## src/rtl/uart_fifo_mmio.sv

```systemverilog
// Memory-mapped 8N1 UART with TX/RX byte FIFOs, run-time baud divisor,
// loopback and a level interrupt, sitting on the data-memory bus.

module uart_fifo_mmio_fifo #(
  parameter int DEPTH = 8,
  parameter int CW    = $clog2(DEPTH) + 1
) (
  input  logic          i_clk,
  input  logic          i_rst_n,
  input  logic          i_push,
  input  logic          i_pop,
  input  logic [7:0]    i_din,
  output logic [7:0]    o_dout,
  output logic          o_full,
  output logic          o_empty,
  output logic [CW-1:0] o_count
);
  localparam int PW = $clog2(DEPTH);

  logic [7:0]    r_mem [DEPTH];
  logic [PW-1:0] r_wr_ptr;
  logic [PW-1:0] r_rd_ptr;
  logic [CW-1:0] r_count;
  logic          w_push;
  logic          w_pop;

  assign o_full  = (r_count == CW'(DEPTH));
  assign o_empty = (r_count == '0);
  assign o_count = r_count;
  assign o_dout  = r_mem[r_rd_ptr];
  // A full FIFO still accepts a push when the same cycle pops an entry.
  assign w_pop   = i_pop & ~o_empty;
  assign w_push  = i_push & (~o_full | w_pop);

  always_ff @(posedge i_clk) begin
    if (w_push) r_mem[r_wr_ptr] <= i_din;
  end

  always_ff @(posedge i_clk or negedge i_rst_n) begin
    if (!i_rst_n) begin
      r_wr_ptr <= '0;
      r_rd_ptr <= '0;
      r_count  <= '0;
    end else begin
      if (w_push) r_wr_ptr <= r_wr_ptr + 1'b1;
      if (w_pop)  r_rd_ptr <= r_rd_ptr + 1'b1;
      case ({w_push, w_pop})
        2'b10:   r_count <= r_count + 1'b1;
        2'b01:   r_count <= r_count - 1'b1;
        default: r_count <= r_count;
      endcase
    end
  end
endmodule

module uart_fifo_mmio #(
  parameter int FIFO_DEPTH  = 8,
  parameter int DEFAULT_DIV = 434
) (
  input  logic        i_clk,
  input  logic        i_rst_n,
  input  logic        i_wr_en,
  input  logic        i_rd_en,
  input  logic [1:0]  i_addr,
  input  logic [31:0] i_wr_data,
  output logic [31:0] o_read_reg,
  input  logic        i_serial_in,
  output logic        o_serial_out,
  output logic        o_irq
);
  localparam int CW = $clog2(FIFO_DEPTH) + 1;

  typedef enum logic [1:0] {S_IDLE, S_START, S_DATA, S_STOP} state_t;

  logic [15:0]   r_div;
  logic          r_rx_irq_en, r_tx_irq_en, r_loopback;
  logic          r_rx_ovf, r_frame_err, r_tx_ovf, r_irq;

  state_t        r_tx_state;
  logic [15:0]   r_tx_div, r_tx_cnt;
  logic [2:0]    r_tx_bit;
  logic [7:0]    r_tx_shift;
  logic          r_tx_out;

  state_t        r_rx_state;
  logic [15:0]   r_rx_div, r_rx_cnt;
  logic [2:0]    r_rx_bit;
  logic [7:0]    r_rx_shift;
  logic          r_sync1, r_sync2;

  logic          w_wr_tx, w_wr_status, w_wr_ctrl, w_rd_rx;
  logic          w_tx_full, w_tx_empty, w_rx_full, w_rx_empty;
  logic [CW-1:0] w_tx_count, w_rx_count;
  logic [7:0]    w_tx_head, w_rx_head;
  logic          w_tx_bit_end, w_tx_pop, w_tx_busy;
  logic          w_rx_bit_end, w_rx_half, w_rx_stop, w_rx_push, w_rx_pop;
  logic          w_tx_ovf_set, w_rx_ovf_set, w_frame_err_set;
  logic          w_rx_line;
  logic          w_unused;

  assign w_wr_tx     = i_wr_en & (i_addr == 2'd0);
  assign w_wr_status = i_wr_en & (i_addr == 2'd2);
  assign w_wr_ctrl   = i_wr_en & (i_addr == 2'd3);
  assign w_rd_rx     = i_rd_en & (i_addr == 2'd1);
  assign w_unused    = ^i_wr_data[31:19];

  assign w_tx_bit_end = (r_tx_cnt == r_tx_div - 16'd1);
  assign w_tx_pop     = ~w_tx_empty & ((r_tx_state == S_IDLE) |
                                       ((r_tx_state == S_STOP) & w_tx_bit_end));
  assign w_tx_busy    = (r_tx_state != S_IDLE);

  assign w_rx_line    = r_loopback ? r_tx_out : i_serial_in;
  assign w_rx_bit_end = (r_rx_cnt == r_rx_div - 16'd1);
  assign w_rx_half    = (r_rx_cnt == (r_rx_div >> 1) - 16'd1);
  assign w_rx_stop    = (r_rx_state == S_STOP) & w_rx_bit_end;
  assign w_rx_push    = w_rx_stop & r_sync2;
  assign w_rx_pop     = w_rd_rx & ~w_rx_empty;

  assign w_tx_ovf_set    = w_wr_tx & w_tx_full & ~w_tx_pop;
  assign w_rx_ovf_set    = w_rx_push & w_rx_full & ~w_rx_pop;
  assign w_frame_err_set = w_rx_stop & ~r_sync2;

  uart_fifo_mmio_fifo #(.DEPTH(FIFO_DEPTH)) u_tx_fifo (
    .i_clk(i_clk), .i_rst_n(i_rst_n), .i_push(w_wr_tx), .i_pop(w_tx_pop),
    .i_din(i_wr_data[7:0]), .o_dout(w_tx_head), .o_full(w_tx_full),
    .o_empty(w_tx_empty), .o_count(w_tx_count)
  );

  uart_fifo_mmio_fifo #(.DEPTH(FIFO_DEPTH)) u_rx_fifo (
    .i_clk(i_clk), .i_rst_n(i_rst_n), .i_push(w_rx_push), .i_pop(w_rd_rx),
    .i_din(r_rx_shift), .o_dout(w_rx_head), .o_full(w_rx_full),
    .o_empty(w_rx_empty), .o_count(w_rx_count)
  );

  always_ff @(posedge i_clk or negedge i_rst_n) begin
    if (!i_rst_n) begin
      r_div       <= 16'(DEFAULT_DIV);
      r_rx_irq_en <= 1'b0;
      r_tx_irq_en <= 1'b0;
      r_loopback  <= 1'b0;
      r_rx_ovf    <= 1'b0;
      r_frame_err <= 1'b0;
      r_tx_ovf    <= 1'b0;
      r_irq       <= 1'b0;
    end else begin
      if (w_wr_ctrl) begin
        r_div       <= (i_wr_data[15:0] < 16'd4) ? 16'd4 : i_wr_data[15:0];
        r_rx_irq_en <= i_wr_data[16];
        r_tx_irq_en <= i_wr_data[17];
        r_loopback  <= i_wr_data[18];
      end
      // A hardware set in the same cycle as a software clear keeps the bit set.
      if (w_rx_ovf_set)                      r_rx_ovf <= 1'b1;
      else if (w_wr_status & i_wr_data[5])   r_rx_ovf <= 1'b0;
      if (w_frame_err_set)                   r_frame_err <= 1'b1;
      else if (w_wr_status & i_wr_data[6])   r_frame_err <= 1'b0;
      if (w_tx_ovf_set)                      r_tx_ovf <= 1'b1;
      else if (w_wr_status & i_wr_data[7])   r_tx_ovf <= 1'b0;
      r_irq <= (r_rx_irq_en & ~w_rx_empty) | (r_tx_irq_en & w_tx_empty) |
               r_rx_ovf | r_frame_err | r_tx_ovf;
    end
  end

  always_ff @(posedge i_clk or negedge i_rst_n) begin
    if (!i_rst_n) begin
      r_tx_state <= S_IDLE;
      r_tx_div   <= 16'(DEFAULT_DIV);
      r_tx_cnt   <= '0;
      r_tx_bit   <= '0;
      r_tx_shift <= '0;
      r_tx_out   <= 1'b1;
    end else begin
      r_tx_cnt <= w_tx_bit_end ? 16'd0 : r_tx_cnt + 16'd1;
      case (r_tx_state)
        S_IDLE: begin
          r_tx_cnt <= '0;
          if (w_tx_pop) begin
            r_tx_state <= S_START;
            r_tx_div   <= r_div;
            r_tx_shift <= w_tx_head;
            r_tx_out   <= 1'b0;
          end
        end
        S_START: begin
          if (w_tx_bit_end) begin
            r_tx_state <= S_DATA;
            r_tx_bit   <= '0;
            r_tx_out   <= r_tx_shift[0];
          end
        end
        S_DATA: begin
          if (w_tx_bit_end) begin
            if (r_tx_bit == 3'd7) begin
              r_tx_state <= S_STOP;
              r_tx_out   <= 1'b1;
            end else begin
              r_tx_bit   <= r_tx_bit + 3'd1;
              r_tx_shift <= r_tx_shift >> 1;
              r_tx_out   <= r_tx_shift[1];
            end
          end
        end
        default: begin
          // Chain straight into the next start bit when more data is queued.
          if (w_tx_bit_end) begin
            if (w_tx_pop) begin
              r_tx_state <= S_START;
              r_tx_div   <= r_div;
              r_tx_shift <= w_tx_head;
              r_tx_out   <= 1'b0;
            end else begin
              r_tx_state <= S_IDLE;
            end
          end
        end
      endcase
    end
  end

  always_ff @(posedge i_clk or negedge i_rst_n) begin
    if (!i_rst_n) begin
      r_sync1    <= 1'b1;
      r_sync2    <= 1'b1;
      r_rx_state <= S_IDLE;
      r_rx_div   <= 16'(DEFAULT_DIV);
      r_rx_cnt   <= '0;
      r_rx_bit   <= '0;
      r_rx_shift <= '0;
    end else begin
      r_sync1  <= w_rx_line;
      r_sync2  <= r_sync1;
      r_rx_cnt <= r_rx_cnt + 16'd1;
      case (r_rx_state)
        S_IDLE: begin
          r_rx_cnt <= '0;
          if (!r_sync2) begin
            r_rx_state <= S_START;
            r_rx_div   <= r_div;
          end
        end
        S_START: begin
          // Mid-start-bit check rejects short glitches on the line.
          if (w_rx_half) begin
            r_rx_cnt   <= '0;
            r_rx_bit   <= '0;
            r_rx_state <= r_sync2 ? S_IDLE : S_DATA;
          end
        end
        S_DATA: begin
          if (w_rx_bit_end) begin
            r_rx_cnt   <= '0;
            r_rx_shift <= {r_sync2, r_rx_shift[7:1]};
            r_rx_bit   <= r_rx_bit + 3'd1;
            if (r_rx_bit == 3'd7) r_rx_state <= S_STOP;
          end
        end
        default: begin
          if (w_rx_bit_end) r_rx_state <= S_IDLE;
        end
      endcase
    end
  end

  always_comb begin
    o_read_reg = '0;
    case (i_addr)
      2'd1:    o_read_reg = {22'd0, ~w_rx_empty, 1'b0, w_rx_head & {8{~w_rx_empty}}};
      2'd2:    o_read_reg = {8'd0, 8'(w_tx_count), 8'(w_rx_count), r_tx_ovf, r_frame_err,
                             r_rx_ovf, w_tx_busy, w_rx_full, w_rx_empty, w_tx_empty, w_tx_full};
      2'd3:    o_read_reg = {13'd0, r_loopback, r_tx_irq_en, r_rx_irq_en, r_div};
      default: o_read_reg = '0;
    endcase
  end

  assign o_serial_out = r_tx_out;
  assign o_irq        = r_irq;
endmodule

```

## config.mk

```make
export PLATFORM = asap7
export DESIGN_NAME = uart_fifo_mmio
export DESIGN_NICKNAME = d
export VERILOG_FILES = /design/src/rtl/uart_fifo_mmio.sv
export SDC_FILE = /design/constraint.sdc
export NUM_CORES = 1
export LEC_CHECK = 0
export BUFFER_PORTS_ARGS = -buffer_cell BUFx2_ASAP7_75t_R
export CAP_MARGIN = 20
export CELL_PAD_IN_SITES_DETAIL_PLACEMENT = 0
export CELL_PAD_IN_SITES_GLOBAL_PLACEMENT = 1
export CORE_ASPECT_RATIO = 1.5
export CORE_MARGIN = 1
export CORE_UTILIZATION = 40
export CORNER = WC
export DETAILED_ROUTE_END_ITERATION = 16
export PLACE_DENSITY_LB_ADDON = 0.1
export SLEW_MARGIN = 20
export SYNTH_ARGS = -nofsm -noshare
export SYNTH_HDL_FRONTEND = slang
export SYNTH_SLANG_ARGS = --single-unit
```

## constraint.sdc

```tcl
# times in ps, capacitances in fF
create_clock -name i_clk -period 813 [get_ports i_clk]
set_input_delay 0 -clock i_clk [delete_from_list [all_inputs] [get_ports i_clk]]
set_output_delay 0 -clock i_clk [all_outputs]
set_load 1 [all_outputs]
```

Word level (Yosys, flattened, before mapping)
Memory sizes are Yosys's and may differ from the RTL's.
Index checks and enable logic that the tools add are counted.

operators by class
  eq/ne operators = 29
  reduce and logical (&&, ||, !) cells = 25
  order comparisons = 1
  shift-type cells = 0
  div/mod/pow operators = 0
  add/subtract/negate cells = 15
  $mul = 0
  bitwise gates (word level) = 39
  multiplexer cells = 55

operators with widths
  cell                                                         number
  2-to-1 mux 16 bit                                            7
  case mux 20 bit (3 select lines)                             1
  == test 16 bit                                               3
  case mux 16 bit (3 select lines)                             1
  adder 16 x 1 -> 16 bit, second input constant                2
  2-to-1 mux 8 bit                                             4
  case mux 16 bit (2 select lines)                             1
  subtractor 16 x 1 -> 16 bit, second input constant           2
  case mux 8 bit (3 select lines)                              1
  bitwise AND 1 bit                                            22
  2-to-1 mux 2 bit                                             11
  adder 3 x 1 -> 3 bit, second input constant                  6
  nonzero test 2 bit                                           9
  2-to-1 mux 1 bit                                             17
  == test 2 bit, second input constant                         8
  less-than comparator 16 x 3 -> 1 bit, second input constant  1
  inequality test 2 bit, second input constant                 8
  case mux 4 bit (2 select lines)                              2
  subtractor 15 x 1 -> 16 bit, second input constant           1
  2-to-1 mux 3 bit                                             5
  case mux 2 bit (3 select lines)                              2
  case mux 3 bit (2 select lines)                              2
  == test 2 x 1 -> 1 bit, second input constant                5
  AND reduction 5 bit                                          2
  16 further kinds                                             41

storage, ports and cells
  RAM bits = 128
  memories kept = 2
  output and inout port bits = 34
  logic and storage cells = 193
  input bits = 39
  flip-flop bits (word level) = 136
  bits in latches = 0
  bits in read-only memories = 0

memory list
  name             depth  width  read ports  clocked after memory_dff  wr ports  RTL line  source
  u_rx_fifo.r_mem  8      8      1           0                         1         20        logic [7:0] r_mem [DEPTH];
  u_tx_fifo.r_mem  8      8      1           0                         1         20

Logic depth before layout (Yosys ltp)
  word-level depth = 10
  mapped depth = 16
  depth with buffers taken out = 13

Cells and area by module
A second synthesis with hierarchy kept.

unflattened totals
  cells, all modules = 1783
  area total of the unflattened synthesis = 233.367 µm²

by module, submodules not included
  module                            instances  cells an instance  area an instance (µm²)
  uart_fifo_mmio                    1          882                121.043
  uart_fifo_mmio_fifo at u_tx_fifo  1          450                56.206
  uart_fifo_mmio_fifo at u_rx_fifo  1          451                56.118

Worst setup path before layout
Ideal clock, no wire load.

  kind = register -> register
  start point = register r_rx_div[5]
  end point = register u_rx_fifo.r_count[3], in the netlist u_rx_fifo.o_count[3]
  stages on the path, launching flop included = 17
  path slack = 30.0 ps
  setup time = 34.2 ps
  period minus slack after synthesis = 783.0 ps
  arrival time = 748.7 ps
  cell sequence = DFFASRHQNx1 AND4x1 BUFx3 AND4x1 XNOR2x2 OR4x1 OR5x1 BUFx3 NOR2x1 OR2x2 BUFx2 FAx1 INVx1 AO21x1 OR4x1 OA21x2 XNOR2x2

on the way
  longest elaborated chain between the ends = 7
  elaborated cells between the ends (all ways) = 9

RTL lines
  what                                                                          RTL line  source
  start: declaration                                                            86        logic [15:0] r_rx_div, r_rx_cnt;
  start signal: assignment                                                      225       r_rx_div <= 16'(DEFAULT_DIV);
  start signal: assignment                                                      238       r_rx_div <= r_div;
  subtractor 16 x 1 -> 16 bit *                                                 113       assign w_rx_bit_end = (r_rx_cnt == r_rx_div - 16'd1);
  == test 16 bit *                                                              113
  bitwise AND 1 bit *                                                           115       assign w_rx_stop = (r_rx_state == S_STOP) & w_rx_bit_end;
  bitwise AND 1 bit *                                                           116       assign w_rx_push = w_rx_stop & r_sync2;
  bitwise AND 1 bit *                                                           33        assign w_push = i_push & (~o_full | w_pop);
  == test 2 x 1 -> 1 bit / == test 2 bit (equally long branches)                47        case ({w_push, w_pop})
  case mux 4 bit (2 select lines) / nonzero test 2 bit (equally long branches)  -
  end signal: assignment                                                        48        2'b10: r_count <= r_count + 1'b1;
  end signal: assignment                                                        49        2'b01: r_count <= r_count - 1'b1;
  end signal: assignment                                                        50        default: r_count <= r_count;
  end: declaration                                                              23        logic [CW-1:0] r_count;

Every way passes the cells marked *; elsewhere a longest branch is shown, timed or not.
A chain may end at the register's enable or synchronous reset.

Final worst setup path
  start point = register r_rx_div[6]
  end point = memory u_rx_fifo.r_mem[6][2]

on the way
  longest elaborated chain between the ends = 7

RTL lines
  what                                    RTL line  source
  subtractor 16 x 1 -> 16 bit             113
  == test 16 bit                          113
  bitwise AND 1 bit                       115
  bitwise AND 1 bit                       116
  bitwise AND 1 bit                       33
  2-to-1 mux 1 bit                        36        if (w_push) r_mem[r_wr_ptr] <= i_din;
  2-to-1 mux 1 bit (implied by the code)  36
  end: declaration                        20

No other way between the ends.

==> metrics.md <==
| Metric | Value |
|---|---|
| Crit path time final | 778 ps |
| Power per Cell Area | ~3700 nW/um^2 |
| GRT Util Overall | 0.0917 |
| Largest net degree at the start of global routing | 67 |
| Setup bufs post-CTS | 0 |
| Most instantiated library cell after synthesis | NAND2x1 |
| Syn Area/Cell | approximately 0.14 um^2 |
| Final hold vios | 0 |
| YS warnings | 1 |
| Clk sink count | about 260 |
| Fin cells | 2024 |
| Clock Skew | around 12 ps |
| First DRT Iteration DRCs | between 300 and 400 |
| Dpl cell area | 226 um^2 |
| Max-cap violations | 0 |
| Initial Util | 0.404 |
| Die Height | 30.6 um |
| Cells after synthesis | ~1600 |
| Area fraction of the dominant cell type after synthesis | 0.237 |
| Row cnt | 105 |
| TritonCTS clock tree | built |
| Critical path endpoint category | register |
| Top FF cell, synth | DFFASRHQNx1 |
| Clock Pin Slew Worst Setup and Hold Paths | 26 ps |
| I/O Pins | 73 |
| Dpl cells | 1901 |
| DP HPWL | about 3400 um |
| Worst slew pin tran | 208 ps |
| Max Freq | roughly 1300 MHz |
| Die Wd | 21.0 um |
| CP required | 923 ps |
| Fin util | 0.445 |
| Vias | 14700 |
| Flops & latches, synth | 264 |
| H-Tree Depth | 1 |
| Placement Setup Slack | 50.0 ps |
| Max-slew violations | 0 |
| Sequential share of the synthesized area | 0.409 |
| RSZ-0062 raised after global routing | no |
| FFs w/ async S/R, synth | 0.515 |
| Total negative slack | 0 ps |
| Overflow after GRT | 0 |
| VDD IR max | 2030 uV |
| Global-route wire length before repair | 7430 um |
| GR M4 Demand/Resource | 0.0140 |
| Final number of setup-violating endpoints | 0 |
| Reg2reg start | r_rx_div[6]$_DFFE_PN0P_ |
| Drt wl/cell | 2.43 um |
| # fillers | 2848 |
| Clock Latency Late Sink | 125 ps |
| Final period utilization | 0.957 |
| Cts bufs inserted | 17 |
| Synth area leaders | DFFASRHQNx1, DFFHQNx1, NAND2x1 |
| Area leader, netlist | DFFASRHQNx1 |
| Worst setup margin | approximately 35 ps |
| TritonRoute pass-1 iters | 3 |
| Distinct cells, synth | 44 |
| Startpoint Class | register |
| Hold_sp | i_rd_en |
| Synth-to-layout area growth | 10.1% |
| Status | finished clean |
| Layout net count | 1844 |
| Mapped Area | 218 um^2 |
| Core area | 539 um^2 |
| Port-buffer cells | 47 |
| HP Class | in2reg |
| Most Crowded Layer GR | M3 |
| Worst EP arrival | 889 ps |
| RePlAce Congestion | roughly 0.57 |
| Design area | 240 um^2 |
| Crit-path max FO | 15 |
| Vias per inst | 7.24 |
| Antenna Nets Post-Route | 0 |
| Vias in the first global route | 13300 |
| Root Driver | BUFx8 |
| Relative slew slack | 0.351 |
| Share of layout cells above drive strength 1 | 0.335 |
| CP Launch Point | r_rx_div[6]$_DFFE_PN0P_ |
| Ant diodes | 0 |
| Kind of critical path | reg2reg |
| Top cells by count, synth | NAND2x1, INVx1, DFFASRHQNx1, BUFx2, DFFHQNx1 |
| Die area | between 600 and 700 um^2 |
| Lkg Pwr | 2740 nW |
| Clk buf depth | 3 |
| GR Util M2 | 0.208 |
| Drc violations | 0 |
| Total Wirelength | 4920 um |
| Routing usage on M3 | 0.208 |
[kinds of logic after synthesis]
| logic type | count (synthesis) | share of synthesized area |
|---|---|---|
| simple gates | 550 | 0.233 |
| compound gates | 386 | 0.203 |
| buf+inv | 303 | 0.0836 |
| flops | 264 | 0.409 |
| xor+xnor | 94 | 0.0694 |
| fa+ha+maj | 3 | 0.00248 |
| other cells | 2 | 0.000402 |
[through the flow]
stage          hold slack, ps  power, mW
6_report                 4.94      0.883
5_1_grt                  3.12      0.914
4_1_cts                 0.175      0.886
3_5_place_dp             29.6      0.645
3_3_place_gp             30.2      0.641
2_1_floorplan           -42.8      0.621
[cell usage in the layout (no fill, tap or decap), types with 7 or more instances in the layout]
cell type / instances
BUFx2: 181
OR5x1: 7
OR3x1: 66
AOI21x1: 102
NAND2x1: 150
OAI21x1: 22
AND5x1: 7
XNOR2x2: 69
AND4x1: 28
DFFHQNx1: 128
AND3x1: 82
OA211x2: 83
INVx1: 149
BUFx16f: 14
OA21x2: 59
TIEHIx1: 136
XOR2x2: 24
OR2x2: 21
NAND3x1: 12
AO21x1: 55
AND2x2: 118
TIELOx1: 12
NOR3x1: 8
AO32x1: 35
NOR2x1: 31
OR4x1: 15
AO221x1: 8
DFFASRHQNx1: 136
[critical path: stages (launching register included)]
cell and delay, ps:
DFFASRHQNx1 89, AND4x1 96, AND4x1 67, XNOR2x2 56
OR4x1 58, OR5x1 89, BUFx3 60, OR4x1 81
INVx1 35, AND3x1 97, AOI21x1 29
[metal layers]
layer	share of wire	wire length (um)	vias up
M2	0.38	1880	8473
M7	0	0	-
M6	0	0	0
M3	0.54	2680	494
M4	0.060	293	54
M5	0.013	64	0
M1	-	-	5640
[registers in the layout, summed over array words and instances (netlist names), 8 cells and up]
name,cells
r_tx_div,16
r_tx_cnt,16
r_div,16
r_rx_shift,8
r_tx_shift,8
u_rx_fifo.r_mem,64
u_tx_fifo.r_mem,64
r_rx_div,16
r_rx_cnt,16
[final timing paths]
| path | to | slack [ps] | depth (start not counted) |
|---|---|---|---|
| max | u_rx_fifo.r_mem[6][2]$_DFFE_PP_ | 35 | 10 |
| min | u_rx_fifo.r_rd_ptr[1]$_DFFE_PN0P_ | 5 | 5 |
| max reg2reg | u_rx_fifo.r_mem[6][2]$_DFFE_PP_ | 35 | 10 |
| min reg2reg | r_sync2$_DFF_PN1_ | 69 | 1 |
| max in group asynchronous | r_div[1]$_DFFE_PN1P_ | 682 | 7 |
| min in group asynchronous | r_rx_div[12]$_DFFE_PN0P_ | 16 | 6 |
[final cells by class]
cell class              instances  area (um^2)  share of cell area
flip-flops and latches        264         88.9               0.371
well taps                     210         6.12              0.0256
repair buffers                191         14.5              0.0604
tie cells                     148         6.47              0.0270
multi-input cells            1033          110               0.461
clock buffers                  23         5.88              0.0245
clock inverters                 7        0.904             0.00377
inverters                     148         6.47              0.0270
[report_power, final]
part / switching [mW] / total (mW) / internal [mW]
clock network: 0.113 / 0.235 / 0.122
registers: 0.0369 / 0.382 / 0.345
logic: 0.128 / 0.265 / 0.135
total: 0.278 / 0.883 / 0.602
[timing repair]
item                                    4_1_cts  5_1_grt
endpoints found under the setup margin        0        0
hold buffers                                 88        3
hold endpoints to repair                    152       11
Power figures use the tool's default switching activity.
